**src/rtl/ofs_fim_axis_pkt_gen_if.sv**
```systemverilog
// AXI-S stream interface used between the packet generator and its downstream pipeline.
// Width parameters travel with the interface so that endpoints derive their bus sizes from it.
interface pcie_ss_axis_if #(
    parameter int DATA_W = 512,
    parameter int USER_W = 10
);
    logic              tvalid;
    logic              tready;
    logic              tlast;
    logic [DATA_W-1:0] tdata;
    logic [DATA_W/8-1:0] tkeep;
    logic [USER_W-1:0] tuser_vendor;

    modport source (output tvalid, tlast, tdata, tkeep, tuser_vendor, input tready);
    modport sink   (input tvalid, tlast, tdata, tkeep, tuser_vendor, output tready);
endinterface

```
**src/rtl/ofs_fim_axis_pkt_gen.sv**
```systemverilog
// AXI-S packet transmitter: emits num_pkts framed packets of pkt_len bytes with an
// incrementing byte pattern seeded by the packet index, honouring tready backpressure.
//
// state | meaning
// IDLE  | waiting for start; outputs quiet
// SEND  | presenting beats; advances on tvalid & tready
// DONE  | one cycle after the final tlast handshake; done pulses, busy still high
module ofs_fim_axis_pkt_gen #(
    parameter int LEN_W = 16,
    parameter int CNT_W = 16
) (
    input  logic             clk,
    input  logic             rst_n,
    input  logic             start,
    input  logic             stop,
    input  logic [LEN_W-1:0] pkt_len,
    input  logic [CNT_W-1:0] num_pkts,
    output logic             busy,
    output logic             done,
    output logic [CNT_W-1:0] pkts_sent,
    pcie_ss_axis_if.source   axis_m
);

    localparam int DATA_W   = $bits(axis_m.tdata);
    localparam int BPB      = DATA_W / 8;
    localparam int LOG2_BPB = $clog2(BPB);
    localparam int BEAT_W   = LEN_W - LOG2_BPB + 1;
    localparam logic [7:0] BPB_B = 8'(BPB);

    typedef enum logic [1:0] {IDLE, SEND, DONE} state_t;

    state_t              state_q, state_nx;
    logic [CNT_W-1:0]    num_q, num_nx;
    logic [CNT_W-1:0]    cnt_q, cnt_nx, cnt_inc;
    logic [BEAT_W-1:0]   beats_m1_q, beats_m1_nx;
    logic [BEAT_W-1:0]   beats_left_q, beats_left_nx;
    logic [BPB-1:0]      keep_last_q, keep_last_nx;
    logic                stop_q, stop_nx;
    logic                valid_q, valid_nx;
    logic                last_q, last_nx;
    logic [DATA_W-1:0]   data_q, data_nx;
    logic [BPB-1:0]      keep_q, keep_nx;
    logic                done_q, done_nx;
    logic [7:0]          base_nx;

    logic                cfg_ok;
    logic [BEAT_W-1:0]   nb_in;
    logic [LOG2_BPB-1:0] rem_in;
    logic [BPB-1:0]      keep_in;

    function automatic logic [DATA_W-1:0] fill(input logic [7:0] base);
        logic [DATA_W-1:0] d;
        d = '0;
        for (int k = 0; k < BPB; k++) d[k*8 +: 8] = base + 8'(k);
        return d;
    endfunction

    assign cfg_ok  = (pkt_len != '0) && (num_pkts != '0);
    assign rem_in  = pkt_len[LOG2_BPB-1:0];
    assign nb_in   = {1'b0, pkt_len[LEN_W-1:LOG2_BPB]} + BEAT_W'(rem_in != '0);
    assign keep_in = (rem_in == '0) ? '1 : ~({BPB{1'b1}} << rem_in);
    assign cnt_inc = cnt_q + CNT_W'(1);

    always_comb begin
        state_nx      = state_q;
        num_nx        = num_q;
        cnt_nx        = cnt_q;
        beats_m1_nx   = beats_m1_q;
        beats_left_nx = beats_left_q;
        keep_last_nx  = keep_last_q;
        stop_nx       = stop_q;
        valid_nx      = valid_q;
        last_nx       = last_q;
        data_nx       = data_q;
        keep_nx       = keep_q;
        done_nx       = 1'b0;
        base_nx       = data_q[7:0];

        unique case (state_q)
            IDLE: begin
                if (start) begin
                    cnt_nx = '0;
                    if (cfg_ok) begin
                        state_nx      = SEND;
                        num_nx        = num_pkts;
                        beats_m1_nx   = nb_in - BEAT_W'(1);
                        beats_left_nx = nb_in - BEAT_W'(1);
                        keep_last_nx  = keep_in;
                        stop_nx       = 1'b0;
                        valid_nx      = 1'b1;
                        data_nx       = fill(8'h00);
                        last_nx       = (nb_in == BEAT_W'(1));
                        keep_nx       = last_nx ? keep_in : '1;
                    end else begin
                        done_nx = 1'b1;
                    end
                end
            end
            SEND: begin
                if (stop) stop_nx = 1'b1;
                if (valid_q && axis_m.tready) begin
                    if (last_q) begin
                        cnt_nx = cnt_inc;
                        // stop is checked live too, so a stop on the final beat ends the run here
                        if ((cnt_inc == num_q) || stop_q || stop) begin
                            state_nx = DONE;
                            valid_nx = 1'b0;
                            last_nx  = 1'b0;
                            data_nx  = '0;
                            keep_nx  = '0;
                            done_nx  = 1'b1;
                        end else begin
                            base_nx       = 8'(cnt_inc);
                            beats_left_nx = beats_m1_q;
                            data_nx       = fill(base_nx);
                            last_nx       = (beats_m1_q == '0);
                            keep_nx       = last_nx ? keep_last_q : '1;
                        end
                    end else begin
                        base_nx       = data_q[7:0] + BPB_B;
                        beats_left_nx = beats_left_q - BEAT_W'(1);
                        data_nx       = fill(base_nx);
                        last_nx       = (beats_left_q == BEAT_W'(1));
                        keep_nx       = last_nx ? keep_last_q : '1;
                    end
                end
            end
            DONE: begin
                state_nx = IDLE;
                stop_nx  = 1'b0;
            end
            default: state_nx = IDLE;
        endcase
    end

    always_ff @(posedge clk or negedge rst_n) begin
        if (!rst_n) begin
            state_q      <= IDLE;
            num_q        <= '0;
            cnt_q        <= '0;
            beats_m1_q   <= '0;
            beats_left_q <= '0;
            keep_last_q  <= '0;
            stop_q       <= 1'b0;
            valid_q      <= 1'b0;
            last_q       <= 1'b0;
            data_q       <= '0;
            keep_q       <= '0;
            done_q       <= 1'b0;
        end else begin
            state_q      <= state_nx;
            num_q        <= num_nx;
            cnt_q        <= cnt_nx;
            beats_m1_q   <= beats_m1_nx;
            beats_left_q <= beats_left_nx;
            keep_last_q  <= keep_last_nx;
            stop_q       <= stop_nx;
            valid_q      <= valid_nx;
            last_q       <= last_nx;
            data_q       <= data_nx;
            keep_q       <= keep_nx;
            done_q       <= done_nx;
        end
    end

    assign axis_m.tvalid       = valid_q;
    assign axis_m.tlast        = last_q;
    assign axis_m.tdata        = data_q;
    assign axis_m.tkeep        = keep_q;
    assign axis_m.tuser_vendor = '0;

    assign busy      = (state_q != IDLE);
    assign done      = done_q;
    assign pkts_sent = cnt_q;

endmodule

```
**src/flat_wrapper.sv**
```systemverilog
// flat-port wrapper written by rule: the top's interface ports become plain ports
module ofs_fim_axis_pkt_gen_flat 
#(
    parameter int LEN_W = 16,
    parameter int CNT_W = 16
)
  (clk, rst_n, start, stop, pkt_len, num_pkts, busy, done, pkts_sent, axis_m_tvalid, axis_m_tlast, axis_m_tdata, axis_m_tkeep, axis_m_tuser_vendor, axis_m_tready);
  pcie_ss_axis_if #(.DATA_W(512), .USER_W(10)) axis_m_i ();
  input  logic clk;
  input  logic rst_n;
  input  logic start;
  input  logic stop;
  input  logic [LEN_W-1:0] pkt_len;
  input  logic [CNT_W-1:0] num_pkts;
  output logic busy;
  output logic done;
  output logic [CNT_W-1:0] pkts_sent;
  output wire logic [$bits(axis_m_i.tvalid)-1:0] axis_m_tvalid;
  output wire logic [$bits(axis_m_i.tlast)-1:0] axis_m_tlast;
  output wire logic [$bits(axis_m_i.tdata)-1:0] axis_m_tdata;
  output wire logic [$bits(axis_m_i.tkeep)-1:0] axis_m_tkeep;
  output wire logic [$bits(axis_m_i.tuser_vendor)-1:0] axis_m_tuser_vendor;
  input wire logic [$bits(axis_m_i.tready)-1:0] axis_m_tready;
  assign axis_m_tvalid = axis_m_i.tvalid;
  assign axis_m_tlast = axis_m_i.tlast;
  assign axis_m_tdata = axis_m_i.tdata;
  assign axis_m_tkeep = axis_m_i.tkeep;
  assign axis_m_tuser_vendor = axis_m_i.tuser_vendor;
  assign axis_m_i.tready = axis_m_tready;
  ofs_fim_axis_pkt_gen #(.LEN_W(LEN_W), .CNT_W(CNT_W)) u_core (.clk(clk), .rst_n(rst_n), .start(start), .stop(stop), .pkt_len(pkt_len), .num_pkts(num_pkts), .busy(busy), .done(done), .pkts_sent(pkts_sent), .axis_m(axis_m_i));
endmodule
```
**config.mk**
```make
export PLATFORM = ihp-sg13g2
export DESIGN_NAME = ofs_fim_axis_pkt_gen_flat
export DESIGN_NICKNAME = d
export VERILOG_FILES = /design/src/rtl/ofs_fim_axis_pkt_gen_if.sv /design/src/rtl/ofs_fim_axis_pkt_gen.sv /design/src/flat_wrapper.sv
export SDC_FILE = /design/constraint.sdc
export NUM_CORES = 1
export LEC_CHECK = 0
export ABC_AREA = 1
export BUFFER_PORTS_ARGS = -buffer_cell sg13g2_buf_4
export CAP_MARGIN = 40
export CELL_PAD_IN_SITES_DETAIL_PLACEMENT = 1
export CELL_PAD_IN_SITES_GLOBAL_PLACEMENT = 2
export CORE_ASPECT_RATIO = 1.5
export CORE_MARGIN = 18
export CORE_UTILIZATION = 34
export DETAILED_ROUTE_END_ITERATION = 8
export GPL_TIMING_DRIVEN = 0
export PLACE_DENSITY_LB_ADDON = 0.1
export SYNTH_ARGS = -nofsm -noshare
export SYNTH_HDL_FRONTEND = slang
export SYNTH_SLANG_ARGS = --single-unit
export TNS_END_PERCENT = 20
```
**constraint.sdc**
```tcl
create_clock -name clk -period 2.6 [get_ports clk]
set_input_delay 0.52 -clock clk [delete_from_list [all_inputs] [get_ports clk]]
set_output_delay 0.52 -clock clk [all_outputs]
set_load 0.01 [all_outputs]
```
* Word level (Yosys, flattened, before mapping) *
Index checks and enable logic that the tools add are counted.

operators by class
  order comparisons = 0
  shifts and indexed selects = 1
  multipliers = 0
  equal/unequal tests = 12
  muxes and demuxes = 54
  divide/modulo/power cells = 0
  add/sub/neg operators = 131
  bitwise operators = 1
  reductions and logical operators = 20

operator list
  kind                     number
  $mux W512                5
  $pmux W512 S2            1
  $mux W64                 9
  $add A8 B6 Y8 const B    64
  $add A8 B5 Y8 const B    32
  $add A8 B4 Y8 const B    16
  $pmux W64 S2             1
  $add A8 B3 Y8 const B    8
  $not A64 Y64             1
  $shl A64 B6 Y64 const A  1
  $mux W11                 5
  $mux W16                 3
  $add A8 B2 Y8 const B    4
  $pmux W16 S2             1
  $reduce_bool A16 Y1      2
  $eq A11 B1 Y1 const B    2
  $pmux W11 S2             1
  $sub A11 B1 Y11 const B  2
  $mux W1                  18
  $add A16 B1 Y16 const B  1
  $add A8 B1 Y8 const B    2
  $eq A16 B16 Y1           1
  $reduce_and A4 Y1        3
  $add A10 B1 Y11          1
  other kinds (21)         35

storage, ports and cells
  ROM bits = 0
  bits in registers = 700
  memory bits (writable) = 0
  bits of input ports = 37
  bits in latches = 0
  logic and storage cells = 231
  memories = 0

* Depth between registers and ports, before layout *
Gate-level depths: netlist of the first run.

  depth in word-level cells = 8
  gate-level depth with buffers = 26
  mapped depth without buffers = 20

* Worst setup path after synthesis of the first run *
OpenSTA, ideal clock, no wires.

  kind = input-to-reg
  start point = input pkt_len[1]
  end point = register u_core.keep_last_q[59]
  stages = 24
  slack = 0.334 ns
  arrival = 2.139 ns
  path buffers = 7
  cell sequence = buf_8 > inv_4 > nand2_2 > nor2_2 > nand2_2 > nor2_2 > inv_8 > nor2_2 > nand4_1 > nand2_2 > inv_2 > nor2_2 > buf_8 > nor2_1 > buf_4 > inv_2 > buf_8 > nor2_1 > buf_8 > inv_8 > nor2_1 > buf_4 > buf_8 > a22oi_1

between the ends
  cells in the longest elaborated chain, start to end = 3
  elaborated cells between the ends (all ways) = 7

RTL lines
  what                                                    RTL line                                                source
  from (decl)                                             flat_wrapper.sv:13                                      input logic [LEN_W-1:0] pkt_len;
  $shl A64 B6 Y64 or $reduce_bool A16 Y1 (tied branches)  ofs_fim_axis_pkt_gen.sv:61, ofs_fim_axis_pkt_gen.sv:58
  $not A64 Y64 or $logic_and A1 B1 Y1 (tied branches)     ofs_fim_axis_pkt_gen.sv:61, ofs_fim_axis_pkt_gen.sv:58
  $mux W64 or $reduce_and A3 Y1 (tied branches)           -
  to (signal assigned)                                    ofs_fim_axis_pkt_gen.sv:156                             keep_last_q <= keep_last_nx;
  to (decl)                                               ofs_fim_axis_pkt_gen.sv:37                              logic [BPB-1:0] keep_last_q, keep_last_nx;

Several ways; a longest one is shown, not always the timed one.
A chain may end at the register's enable or synchronous reset.

* Worst setup path in the final report of the first run *
  start point = register u_core.data_q[2], in the netlist u_core.axis_m.tdata[2]
  end point = register u_core.data_q[13], in the netlist u_core.axis_m.tdata[13]

between the ends
  cells in the longest elaborated chain, start to end = 5

RTL lines
  what                    RTL line                     source
  from (decl)             ofs_fim_axis_pkt_gen.sv:41   logic [DATA_W-1:0] data_q, data_nx;
  from (signal assigned)  ofs_fim_axis_pkt_gen.sv:160  data_q <= data_nx;
  $add A8 B7 Y8           ofs_fim_axis_pkt_gen.sv:120  base_nx = data_q[7:0] + BPB_B;
  $add A8 B1 Y8           ofs_fim_axis_pkt_gen.sv:54   for (int k = 0; k < BPB; k++) d[k*8 +: 8] = base + 8'(k);
  $mux W512               ofs_fim_axis_pkt_gen.sv:102  if (last_q) begin
  $mux W512               ofs_fim_axis_pkt_gen.sv:101  if (valid_q && axis_m.tready) begin
  $pmux W512 S2           ofs_fim_axis_pkt_gen.sv:79   unique case (state_q)

Every way passes these cells. The select of a mux whose other input is x is not followed.

==> results of run 1 <==
-- cells in the final DEF, fill, tap and decap left out, types with 22 or more instances in the layout --
master           count
sg13g2_buf_1       696
sg13g2_buf_4       672
sg13g2_nand2_1     608
sg13g2_dfrbpq_1    441
sg13g2_inv_1       417
sg13g2_nor2_1      415
sg13g2_o21ai_1     386
sg13g2_a21oi_1     225
sg13g2_nand2_2     153
sg13g2_a22oi_1     135
sg13g2_xnor2_1     121
sg13g2_nand3_1     106
sg13g2_nor3_1      102
sg13g2_buf_16      101
sg13g2_buf_2        82
sg13g2_buf_8        81
sg13g2_nand4_1      36
sg13g2_nor2_2       27
sg13g2_nand2b_1     25
sg13g2_nand3b_1     22
-- layer usage --
| layer | vias up | routed length [µm] | part of all wire |
|---|---|---|---|
| Metal3 | 1839 | 90200 | 0.38 |
| Metal1 | 14812 | - | - |
| Metal4 | 202 | 30900 | 0.13 |
| Metal5 | - | 2140 | 0.0090 |
| Metal2 | 15894 | 114000 | 0.48 |
-- power groups by stage --
| stage | logic [W] | clock network [W] | registers (W) |
|---|---|---|---|
| 6_report | 0.0164 | 0.00580 | 0.0139 |
| 4_1_cts | 0.0160 | 0.00579 | 0.0139 |
| 3_5_place_dp | 0.0149 | 0 | 0.0140 |
| 3_3_place_gp | 0.0137 | 0 | 0.0141 |
| 5_1_grt | 0.0174 | 0.00603 | 0.0141 |
| 2_1_floorplan | 0.00614 | 0 | 0.0141 |
-- cells in the mapped netlist (all sizes together) --
master  count
nor2      442
a21oi     232
xor2       14
nand2     761
buf       540
mux2       13
nor4       11
a22oi     135
a21o        6
nand2b     26
dfrbpq    447
nand3     106
or2         3
inv       429
nand4      36
nor3      111
nand3b     22
xnor2     121
o21ai     386
tielo       1
and2        8
and3        2
nor2b       8
or3         5
a221oi     17
-- area by class of cell --
class | count | area (µm²) | share of cell area
multi-input cells | 2465 | 22400 | 0.325
flip-flops and latches | 447 | 21900 | 0.318
repair buffers | 1036 | 14000 | 0.204
plain buffers | 531 | 5050 | 0.0735
clock buffers | 65 | 2950 | 0.0429
inverters | 429 | 2420 | 0.0351
tie cells | 10 | 72.6 | 0.00105
clock inverters | 1 | 5.44 | 0.0000791
-- sequential cells by signal, indices dropped and copies added (netlist names) --
signal	cells
u_core.axis_m.tdata	259
u_core.axis_m.tkeep	64
u_core.axis_m.tlast	1
u_core.axis_m.tvalid	1
u_core.beats_left_q	11
u_core.beats_m1_q	11
u_core.done	1
u_core.keep_last_q	64
u_core.num_q	16
u_core.pkts_sent	16
u_core.state_q	2
u_core.stop_q	1
-- stage by stage --
step | setup TNS, ps | area [µm²] | setup slack [ps] | instances
after floorplan | 0 | 51100 | 334 | 3891
after global placement | -680410 | 60100 | -1420 | 4514
after detailed placement | -515160 | 62500 | -2200 | 4848
after CTS | -20140 | 68100 | -245 | 4970
after global routing | -70500 | 68800 | -375 | 4984
final | -9230 | 68800 | -257 | 4984
-- logic make-up after synthesis --
group | Yosys count | synth area share
flip-flops | 447 | 0.429
buffers and inverters | 969 | 0.144
other | 1 | 0.000142
XOR/XNOR | 135 | 0.0384
AO/OA/AOI/OAI | 776 | 0.145
AND/OR/NAND/NOR | 1541 | 0.238
multiplexers | 13 | 0.00462
-- worst paths after layout --
| path | startpoint | endpoint | slack, ps | cells past startpoint |
|---|---|---|---|---|
| setup / recovery | u_core.axis_m.tdata[2]$_DFFE_PN0P_ | u_core.axis_m.tdata[13]$_DFFE_PN0P_ | -260 | 12 |
| hold / removal | u_core.keep_last_q[0]$_DFFE_PN0P_ | u_core.keep_last_q[0]$_DFFE_PN0P_ | 290 | 1 |
| setup reg to reg | u_core.axis_m.tdata[2]$_DFFE_PN0P_ | u_core.axis_m.tdata[13]$_DFFE_PN0P_ | -260 | 12 |
| hold reg to reg | u_core.keep_last_q[0]$_DFFE_PN0P_ | u_core.keep_last_q[0]$_DFFE_PN0P_ | 290 | 1 |
| max in group asynchronous | rst_n | u_core.axis_m.tkeep[26]$_DFFE_PN0P_ | 440 | 7 |
| min in group asynchronous | rst_n | u_core.keep_last_q[8]$_DFFE_PN0P_ | 950 | 3 |
-- worst max-delay path: stages (launching register included) --
cell and delay, ps:
sg13g2_dfrbpq_1 190, sg13g2_buf_1 140, sg13g2_buf_1 140, sg13g2_buf_1 350, sg13g2_inv_1 260, sg13g2_nor2_1 100
sg13g2_buf_1 250, sg13g2_nand2_1 300, sg13g2_nand2_1 270, sg13g2_nand3_1 330, sg13g2_a21oi_1 230, sg13g2_nand2_2 100
sg13g2_o21ai_1 50
-- timing repair --
action | 4_1_cts | 5_1_grt
endpoints found under the setup margin | 432 | 414
setup buffers | 61 | 21
gates resized for setup | 359 | 124
pin swaps | 27 | 21
endpoints found under the hold margin | 0 | 0
==> results.toml, run 1 <==
[status]
run_status = "finished, violations left"
failed_checks = "negative setup slack"

[floorplanning]
floorplan.rows = 125
die_height_um = 510
initial_core_util = 0.342
die_area_um2 = 180000
die_w_um = 352
core_area_um2 = 149000
num_tap_cells = 0
floorplan.io_pins = 643

[timing]
report.final.setup_viol = 203
slew_violations = 0
max_slew_margin = 0.706
max_freq_mhz = 350
hold_viol_final = 0
fin_ws_ps = -257
period_minus_slack_ps = 2860
worst_slew_pin_slew_ps = 738
fanout_violations = 0
holdWs_ps = 291
period_share = 1.10
clock-skew-final_ps = 14.5
unrepaired_setup_endpoints_after_global_routing = "true"

[drt]
routed_wirelength_mm = 238
post-route-drc-count = 0
first_pass_iters = 5
route.vias.total = 32747
drt_iter0_drc = 2992
antenna_violating_nets_post_route = 0
detail_route.vias_per_cell = 6.57
detail_route.wl_per_cell_um = 47.7

[global_route]
global_route.peak_usage_layer = "Metal2"
grt_antenna_before_repair = 1
globalRoutemetal3Util = 0.225
gr-total-overflow = 0
global_route_wire_length_before_repair_mm = 313
grt_pass1_vias = 32014
grt.total_usage = 0.166
gr-usage-metal4 = 0.0553
maximum_number_of_pins_on_one_net_before_global_route_repair = 9
grt_util_metal2 = 0.400

[clocking]
root_buffer = "sg13g2_buf_16"
clk_latency_ps = 310
cts.clk_slew.worst_paths_ps = 30
total_clock_sinks = 447
cts_hold_repair.buffers = 0
cts_max_path_buffers = 3
cts_max_level = 3
cts_buffer_count = 65
cts_tree = "done"

[layout]
synthToLayoutAreaGrowth_pct = 34.9
diodes = 0
final.fill_count = 10657
fin_util = 0.461
final_nets = 5022
drive_above_1_share = 0.232

[synth]
post_synth_main_area_contributors = "sg13g2_dfrbpq_1, sg13g2_nand2_1, sg13g2_o21ai_1, sg13g2_buf_1, sg13g2_nor2_1"
synth_cell_type_count = 35
ys_warn_count = 1
syn_area_um2 = 51000
synth_largest_area_cell = "sg13g2_dfrbpq_1"
synth.avg_cell_area_um2 = 13.1
yosys_register_bits = 447
netlist_instances = 3882
sequential_area_share_after_synthesis = 0.429
synth_top_area_frac = 0.429

[worst_hold_path]
hold_path_class = "reg2reg"

[power_and_ir_drop]
p_comb_frac = 0.454
clockPowerShare = 0.161
leakage_nw = 5080
total_power_w = 0.0361
power_switching_share = 0.345
power_frac_seq = 0.386
p_sw_w = 0.0124
peak_supply_drop_mv = 15.7
p_per_area_nw_per_um2 = 524
power.internal_w = 0.0236

[place]
dpl.hpwl_mm = 202
finalWeightedCongestion = 0.696
port_buffers = 623

[job]
cap_violations = 0

[critical_path]
crit_arrival_ps = 3020
critical_path.max_fanout = 8
endpoint_kind = "register"
start_kind = "register"
path_class = "reg2reg"
critPathRequiredTime_ps = 2770
(Power assumes the default switching activity.)
==> inputs of run 2 (changes only) <==
CAP_MARGIN = 20   (was 40)
PLACE_DENSITY = 0.85   (was unset)
PLACE_DENSITY_LB_ADDON = unset   (was 0.1)
==> run 2 against run 1 <==
Against the previous run: the run still ends with negative setup slack unresolved; utilization rose by 0.59 points; sequential share of layout area fell by 0.41 points; fmax rose by 2.3%; worst hold slack got worse by 1.3 ps; total power rose by 1.2%; critical path type is now in2reg; critical endpoint is now u_core.axis_m.tdata[118]$_DFFE_PN0P_; highest routed layer unchanged.
==> results.toml, run 2 (synthesized netlist as in run 1, its figures left out) <==
[timing]
fin_ws_ps = -192
worst_slew_pin_slew_ps = 717
max_slew_margin = 0.714
fin_setup_tns_ps = -33270
holdWs_ps = 289
clock-skew-final_ps = 11.6
period_share = 1.07
fanout_violations = 0
unrepaired_setup_endpoints_after_global_routing = "true"
slew_violations = 0
period_minus_slack_ps = 2790
max_freq_mhz = 358
hold_viol_final = 0
report.final.setup_viol = 310

[floorplanning]
die_w_um = 352
initial_core_util = 0.342
num_tap_cells = 0
die_area_um2 = 180000
floorplan.rows = 125
floorplan.io_pins = 643
core_area_um2 = 149000
die_height_um = 510

[layout]
fin_util = 0.467
flip_flop_count_of_the_largest_register_all_copies_and_words_added = 259
drive_above_1_share = 0.242
final.fill_count = 10617
diodes = 0
layout_common_cells = "sg13g2_buf_1, sg13g2_buf_4, sg13g2_nand2_1"
layout.cells.most_common = "sg13g2_buf_1"
synthToLayoutAreaGrowth_pct = 36.6
final_nets = 5029

[drt]
route.vias.total = 33252
metal3WireLength_mm = 89.0
routed_wirelength_mm = 235
first_pass_iters = 5
detail_route.wl_per_cell_um = 47.0
post-route-drc-count = 0
wl_metal4_mm = 34.5
detail_route.vias_per_cell = 6.66
detailed_routing_wirelength_on_metal2_mm = 110
antenna_violating_nets_post_route = 0
drt_iter0_drc = 3555

[clocking]
total_clock_sinks = 447
cts_max_level = 3
cts_tree = "done"
cts_buffer_count = 65
clk_latency_ps = 320
cts_hold_repair.buffers = 0
root_buffer = "sg13g2_buf_16"
cts.clk_slew.worst_paths_ps = 30
cts_max_path_buffers = 3

[global_route]
grt_pass1_vias = 32481
grt_antenna_before_repair = 1
global_route_wire_length_before_repair_mm = 312
grt.total_usage = 0.164
gr-total-overflow = 0
maximum_number_of_pins_on_one_net_before_global_route_repair = 9

[status]
run_status = "finished, violations left"
failed_checks = "negative setup slack"

[critical_path]
critical-path-slowest-cell = "sg13g2_buf_1"
start_kind = "input pin"
critical-path-top-delay-family = "buffers and inverters"
worst-path-buf-inv = 15
critPathRequiredTime_ps = 2780
endpoint_kind = "register"
crit_arrival_ps = 2970
path_class = "in2reg"
critical-path-max-stage-delay_ps = 240
critical_path.max_fanout = 8

[power_and_ir_drop]
total_power_w = 0.0365
leakage_nw = 5030
p_per_area_nw_per_um2 = 524
peak_supply_drop_mv = 18.8

[place]
dp_slack_ps = -2050
port_buffers = 623
finalWeightedCongestion = 0.702
dpl.hpwl_mm = 199

[job]
cap_violations = 0

[worst_hold_path]
hold_path_class = "reg2reg"
==> run 2: cell count changes in the layout (fill, tap and decap cells not counted), moves of 8 or more <==
cell,delta
sg13g2_nor3_1,-8
sg13g2_nor3_2,+8
sg13g2_buf_16,+22
sg13g2_nand2_1,-44
sg13g2_buf_4,-19
sg13g2_nand2_2,+44
==> run 2: metrics by stage <==
step | cells | instance area [µm²]
finish | 4991 | 69700
global route | 4991 | 69700
CTS | 4971 | 68600
detailed placement | 4848 | 62500
global placement | 4514 | 60100
floorplan | 3891 | 51100
==> run 2: final cells by class <==
| class | count | area, µm² | share of cell area |
|---|---|---|---|
| clock buffers | 65 | 2950 | 0.0423 |
| inverters | 429 | 2420 | 0.0347 |
| repair buffers | 1042 | 14500 | 0.207 |
| clock inverters | 1 | 5.44 | 0.0000781 |
| tie cells | 10 | 72.6 | 0.00104 |
| plain buffers | 532 | 5310 | 0.0761 |
| multi-input cells | 2465 | 22600 | 0.324 |
| flip-flops and latches | 447 | 21900 | 0.314 |
==> run 2: worst min-delay path, stage by stage, from the launching register on <==
cell             delay, ps
sg13g2_dfrbpq_1        180
sg13g2_nand2_1          40
sg13g2_o21ai_1          40
==> run 2: final timing paths <==
path                                                startpoint                              endpoint  slack, ps  cells after the start
setup reg to reg               u_core.pkts_sent[2]$_DFFE_PN0P_   u_core.axis_m.tkeep[55]$_DFFE_PN0P_       -190                     25
hold / removal             u_core.axis_m.tkeep[56]$_DFFE_PN0P_   u_core.axis_m.tkeep[56]$_DFFE_PN0P_        290                      2
max in group asynchronous                                rst_n      u_core.pkts_sent[11]$_DFFE_PN0P_        270                      8
min in group asynchronous                                rst_n  u_core.axis_m.tdata[507]$_DFFE_PN0P_        980                      3
hold reg to reg            u_core.axis_m.tkeep[56]$_DFFE_PN0P_   u_core.axis_m.tkeep[56]$_DFFE_PN0P_        290                      2
setup / recovery                                    pkt_len[0]  u_core.axis_m.tdata[118]$_DFFE_PN0P_       -190                     26
==> run 2: metal layers <==
layer   GRT usage  share of wire
Metal5   0.000305         0.0057
Metal4     0.0555           0.15
Metal3      0.223           0.38
Metal2      0.398           0.47
==> run 2: timing repair <==
action                                  4_1_cts  5_1_grt
setup buffers                                59       31
pin swaps                                    23       39
endpoints found under the setup margin      432      414
gates resized for setup                     398      152
cloned                                        0        0
==> run 2: report_power, final <==
group          internal [W]  switching [W]
clock network       0.00363        0.00213
registers            0.0129        0.00107
logic               0.00738        0.00942
